### src/rtl/ncpu32k_dbus_ctrl.sv
// Data-bus controller: one outstanding load/store to a fixed-latency SRAM,
// one response beat per command through a one-entry buffer with optional bypass.
module ncpu32k_dbus_ctrl #(
    parameter int unsigned NCPU_AW       = 32,
    parameter int unsigned NCPU_DW       = 32,
    parameter int unsigned MEM_LATENCY   = 2,
    parameter int unsigned ENABLE_BYPASS = 1
) (
    input  logic                   clk,
    input  logic                   rst_n,
    input  logic                   dbus_cmd_valid,
    output logic                   dbus_cmd_ready,
    input  logic [NCPU_AW-1:0]     dbus_cmd_addr,
    input  logic [NCPU_DW/8-1:0]   dbus_cmd_we_msk,
    input  logic [NCPU_DW-1:0]     dbus_din,
    output logic                   dbus_valid,
    input  logic                   dbus_ready,
    output logic [NCPU_DW-1:0]     dbus_dout,
    input  logic                   dbus_cmd_flush,
    output logic                   mem_en,
    output logic [NCPU_DW/8-1:0]   mem_we,
    output logic [NCPU_AW-3:0]     mem_addr,
    output logic [NCPU_DW-1:0]     mem_din,
    input  logic [NCPU_DW-1:0]     mem_dout
);

    typedef enum logic [1:0] {StIdle, StWait, StResp} state_t;

    state_t               state_q, state_d;
    logic [3:0]           cnt_q, cnt_d;
    logic [NCPU_DW-1:0]   buf_q, buf_d;
    logic                 is_store_q, is_store_d;
    logic                 hds_cmd;
    logic [NCPU_DW-1:0]   cap_data;
    logic                 unused_addr;

    assign unused_addr = ^dbus_cmd_addr[1:0];

    assign dbus_cmd_ready = (state_q == StIdle) & ~dbus_cmd_flush;
    assign hds_cmd        = dbus_cmd_valid & dbus_cmd_ready;

    assign mem_en   = hds_cmd;
    assign mem_we   = dbus_cmd_we_msk & {(NCPU_DW/8){hds_cmd}};
    assign mem_addr = dbus_cmd_addr[NCPU_AW-1:2];
    assign mem_din  = dbus_din;

    // Stores still return a beat, always with zero data.
    assign cap_data = is_store_q ? '0 : mem_dout;

    always_comb begin
        state_d    = state_q;
        cnt_d      = cnt_q;
        buf_d      = buf_q;
        is_store_d = is_store_q;
        dbus_valid = 1'b0;
        dbus_dout  = buf_q;

        case (state_q)
            StIdle: begin
                if (hds_cmd) begin
                    cnt_d      = 4'(MEM_LATENCY - 1);
                    is_store_d = |dbus_cmd_we_msk;
                    state_d    = StWait;
                end
            end
            StWait: begin
                if (dbus_cmd_flush) begin
                    state_d = StIdle;
                end else if (cnt_q != 4'd0) begin
                    cnt_d = cnt_q - 4'd1;
                end else begin
                    buf_d = cap_data;
                    if (ENABLE_BYPASS != 0) begin
                        dbus_valid = 1'b1;
                        dbus_dout  = cap_data;
                        state_d    = dbus_ready ? StIdle : StResp;
                    end else begin
                        state_d = StResp;
                    end
                end
            end
            StResp: begin
                // Flush wins over a coincident response handshake.
                if (dbus_cmd_flush) begin
                    state_d = StIdle;
                end else begin
                    dbus_valid = 1'b1;
                    if (dbus_ready) begin
                        state_d = StIdle;
                    end
                end
            end
            default: state_d = StIdle;
        endcase
    end

    always_ff @(posedge clk or negedge rst_n) begin
        if (!rst_n) begin
            state_q    <= StIdle;
            cnt_q      <= 4'd0;
            buf_q      <= '0;
            is_store_q <= 1'b0;
        end else begin
            state_q    <= state_d;
            cnt_q      <= cnt_d;
            buf_q      <= buf_d;
            is_store_q <= is_store_d;
        end
    end

`ifndef SYNTHESIS
    cmd_valid_hold : assert property (@(posedge clk) disable iff (!rst_n)
        (dbus_cmd_valid && !dbus_cmd_ready && !dbus_cmd_flush) |=> dbus_cmd_valid)
    else $error("dbus_cmd_valid dropped before dbus_cmd_ready");
`endif

endmodule
### config.mk
export PLATFORM = ihp-sg13g2
export DESIGN_NAME = ncpu32k_dbus_ctrl
export DESIGN_NICKNAME = d
export VERILOG_FILES = /design/src/rtl/ncpu32k_dbus_ctrl.sv
export SDC_FILE = /design/constraint.sdc
export NUM_CORES = 1
export LEC_CHECK = 0
export ABC_AREA = 1
export BUFFER_PORTS_ARGS = -buffer_cell sg13g2_buf_4
export CAP_MARGIN = 20
export CELL_PAD_IN_SITES_DETAIL_PLACEMENT = 1
export CELL_PAD_IN_SITES_GLOBAL_PLACEMENT = 1
export CORE_MARGIN = 22
export CORE_UTILIZATION = 28
export CTS_BUF_LIST = sg13g2_buf_8
export DETAILED_ROUTE_END_ITERATION = 10
export GPL_TIMING_DRIVEN = 0
export PLACE_DENSITY_LB_ADDON = 0.1
export SLEW_MARGIN = 20
export SYNTH_ARGS = -nofsm -noshare
export SYNTH_HDL_FRONTEND = slang
export SYNTH_SLANG_ARGS = --single-unit
### constraint.sdc
create_clock -name clk -period 1.1 [get_ports clk]
set_clock_uncertainty 0.1 [all_clocks]
set_input_delay 0.055 -clock clk [delete_from_list [all_inputs] [get_ports clk]]
set_output_delay 0.055 -clock clk [all_outputs]
set_load 0.05 [all_outputs]
==> impl_results.md <==
* Required @ worst endpoint at 0.94 ns
* Synthesized flop and latch total at 39
* CORE AREA at 12,470 um^2
* Worst Hold Margin at 0.0005067 ns
* Final Hold Fails at 0
* Synth unique cells at 16
* Die X-Extent at 157.9 um
* PortBufs at between 100 and 150
* WL final at approximately 14,000 um
* Post-route antenna net violation count at 0
* Critical path type: flip-flop to output pin
* Initial cell density of the core at 0.2913
* Antenna cell count at 0
* Die Y-Extent at between 150 and 200 um
* DRC viols at 0
* Tap cells at 0
* PwrDens at 1064 nW/um^2
* Sequential share of the synthesized area at 0.5260
* Final Instance Area at 7307 um^2
* Gpl congestion at 0.6164
* CTS buffer count at 9
* Worst Max-Slew Pin Slew at around 0.24 ns
* Slew Limit Fails at 0
* Crit path capture type: output pin
* RSZ-0062 raised after global routing: true
* Pin count of the biggest net entering global routing at 9
* Vias in the first global route at 2,611
* Clk buf depth at 2
* Synthesized cell area at approximately 3600 um^2
* Worst EP arrival at roughly 1.3 ns
* Max Fanout on Critical Path at 8
* Max cap viols at 0
* Status: complete, but fails checks
* Core Rows at 29
* Full die area at 24,930 um^2
* Initial antenna violation count at 0
* Int Pwr at roughly 5000 uW
* CTS Sinks at 39
* Vias at 2,248
* Clock Latency Late Sink at around 0.17 ns
* DP Wirelength at 11,360 um
* Mean Syn Cell Area at 14.36 um^2
* Worst setup margin at -0.3166 ns
* Failing checks: setup timing
* Ys Warns at 1
* IO Pins at 206
* CP Launch Type: flip-flop
* Post-synth top area share at 0.5260
* Lkg Pwr at 0.3547 uW
* Drt first pass iters at 4
* HP Class: primary input to flip-flop
* Max-fanout violation count at 0
* F_max at 0.7059 GHz
* Cell Area, Placed at 5841 um^2
* Final critical-path required period at 1.417 ns
* Post-Syn Instances at roughly 250
* Starting DRT DRC Count at 118
* H-Tree Level Count at 3
* CTS Root Buffer Type: buf_8
* Largest cells by area after synthesis: dfrbpq_1, nand2_1, buf_1
* Sequential Power Share at 0.375
* Leading area contributor after synthesis: dfrbpq_1
* Final Cycle Share at 1.288
* First-pass GRT wire length at slightly above 20,000 um
* Sw Pwr at 2767 uW
* Syn_nets at 358
* CTS tree: built
* Layout Nets at between 500 and 600
* DR WL/cell at 29.22 um
* Sw frac at 0.3559
* Relative slew slack at 0.9032
* Synthesis-to-finish area growth at 101.1%
* Drt via density at 4.588
* Worst-case vdd ir drop at 17.72 mV
* Comb power frac at 0.493
* Share of post-route cells with drive strength above 1 at 0.4082
* Setup-failing EPs final at 65
* Fin util at 0.5859
* Clock network fraction of design power at 0.132
* Remaining Overflow, GRT at 0
* Gr usage total at 0.07842
* Clk slew on worst S/H paths at 0.03 ns
worst max-delay path, cell delays in order, from the launching register on:
cell and delay (ns):
dfrbpq_2 0.18, nor2_2 0.08, nand2_2 0.07, nor2_2 0.06
nand2_2 0.07, buf_8 0.09, buf_16 0.08, buf_16 0.07
buf_16 0.07, o21ai_1 0.14, buf_4 0.18
final timing paths:
path                                   startpoint                endpoint  slack [ns]  depth (start not counted)
setup / recovery             cnt_q[1]$_DFFE_PN0P_           dbus_dout[20]       -0.32                         10
hold / removal                     dbus_cmd_valid  is_store_q$_DFFE_PN0P_      0.0005                          3
min in group asynchronous                   rst_n      buf_q[9]$_DFF_PN0_        0.19                          2
hold reg to reg            is_store_q$_DFFE_PN0P_  is_store_q$_DFFE_PN0P_        0.20                          2
max in group asynchronous                   rst_n    cnt_q[0]$_DFFE_PN0P_        0.38                          3
setup reg to reg             cnt_q[1]$_DFFE_PN0P_      buf_q[9]$_DFF_PN0_       -0.16                         12
layout make-up:
class	instances	area (um^2)
timing repair buffer	222	3295
multi-input combinational	135	1138
inverter	6	34.47
clock buffer	9	212.3
sequential	39	1918
clock inverter	7	38.10
buffer	72	671.3
fill	833	5164
cell usage after synthesis:
cell / n
nor2_1: 1
nor2_2: 3
buf_1: 66
dfrbpq_1: 39
nand3_1: 7
buf_4: 2
o21ai_1: 33
inv_1: 6
nor4_1: 1
buf_2: 2
nor3_1: 1
a21oi_1: 3
nor2b_1: 4
nand2_1: 79
buf_8: 3
nand2_2: 3
metrics by stage:
stage / power [uW] / setup TNS, ns / cells / setup WS [ns]
final: 7774 / -11.56 / 490 / -0.3166
after global routing: 8148 / -16.84 / 490 / -0.4193
after CTS: 7684 / -14.23 / 494 / -0.3431
after floorplan: 4842 / -12.12 / 253 / -0.3052
after detailed placement: 6136 / -24.63 / 411 / -0.5193
after global placement: 6039 / -0.6969 / 394 / -0.04325
placed cells by master (no fill, tap or decap), types with 3 or more instances in the layout:
cell type / n
nand2_2: 8
buf_2: 7
dfrbpq_2: 4
nand2_1: 74
dfrbpq_1: 35
nor2b_2: 4
buf_4: 136
buf_8: 25
o21ai_1: 33
buf_1: 104
nand3_1: 7
inv_1: 12
nor2_2: 3
dlygate4sd3_1: 21
buf_16: 10
cell families after synthesis:
kind of cell           share of synthesized area
flip-flops                                0.5260
buffers and inverters                     0.1733
AND/OR/NAND/NOR                           0.2108
AO/OA/AOI/OAI                            0.08991
sequential cells by signal, summed over array words and instances (netlist names):
register    count
buf_q          32
cnt_q           4
is_store_q      1
state_q         2
power groups by stage:
| stage | registers [uW] | logic (uW) | clock network [uW] |
|---|---|---|---|
| 2_1_floorplan | 2920 | 1920 | 0 |
| 3_3_place_gp | 2920 | 3110 | 0 |
| 3_5_place_dp | 2940 | 3200 | 0 |
| 4_1_cts | 2910 | 3730 | 1050 |
| 5_1_grt | 2940 | 4100 | 1110 |
| 6_report | 2910 | 3830 | 1030 |
what timing repair did:
item                       4_1_cts  5_1_grt
hold endpoints to repair        21        0
hold buffers                    21        0
pin swaps                       22       28
gates resized for setup         42       29
setup endpoints to repair       69       76
setup buffers                   48       21
routing by layer:
metal	track usage	vias up	routed length, um
Metal1	-	1247	-
Metal2	0.2107	999	8452
Metal3	0.1146	2	5851
Metal4	0	0	12
Metal5	0	-	0
(Power assumes the default switching activity.)
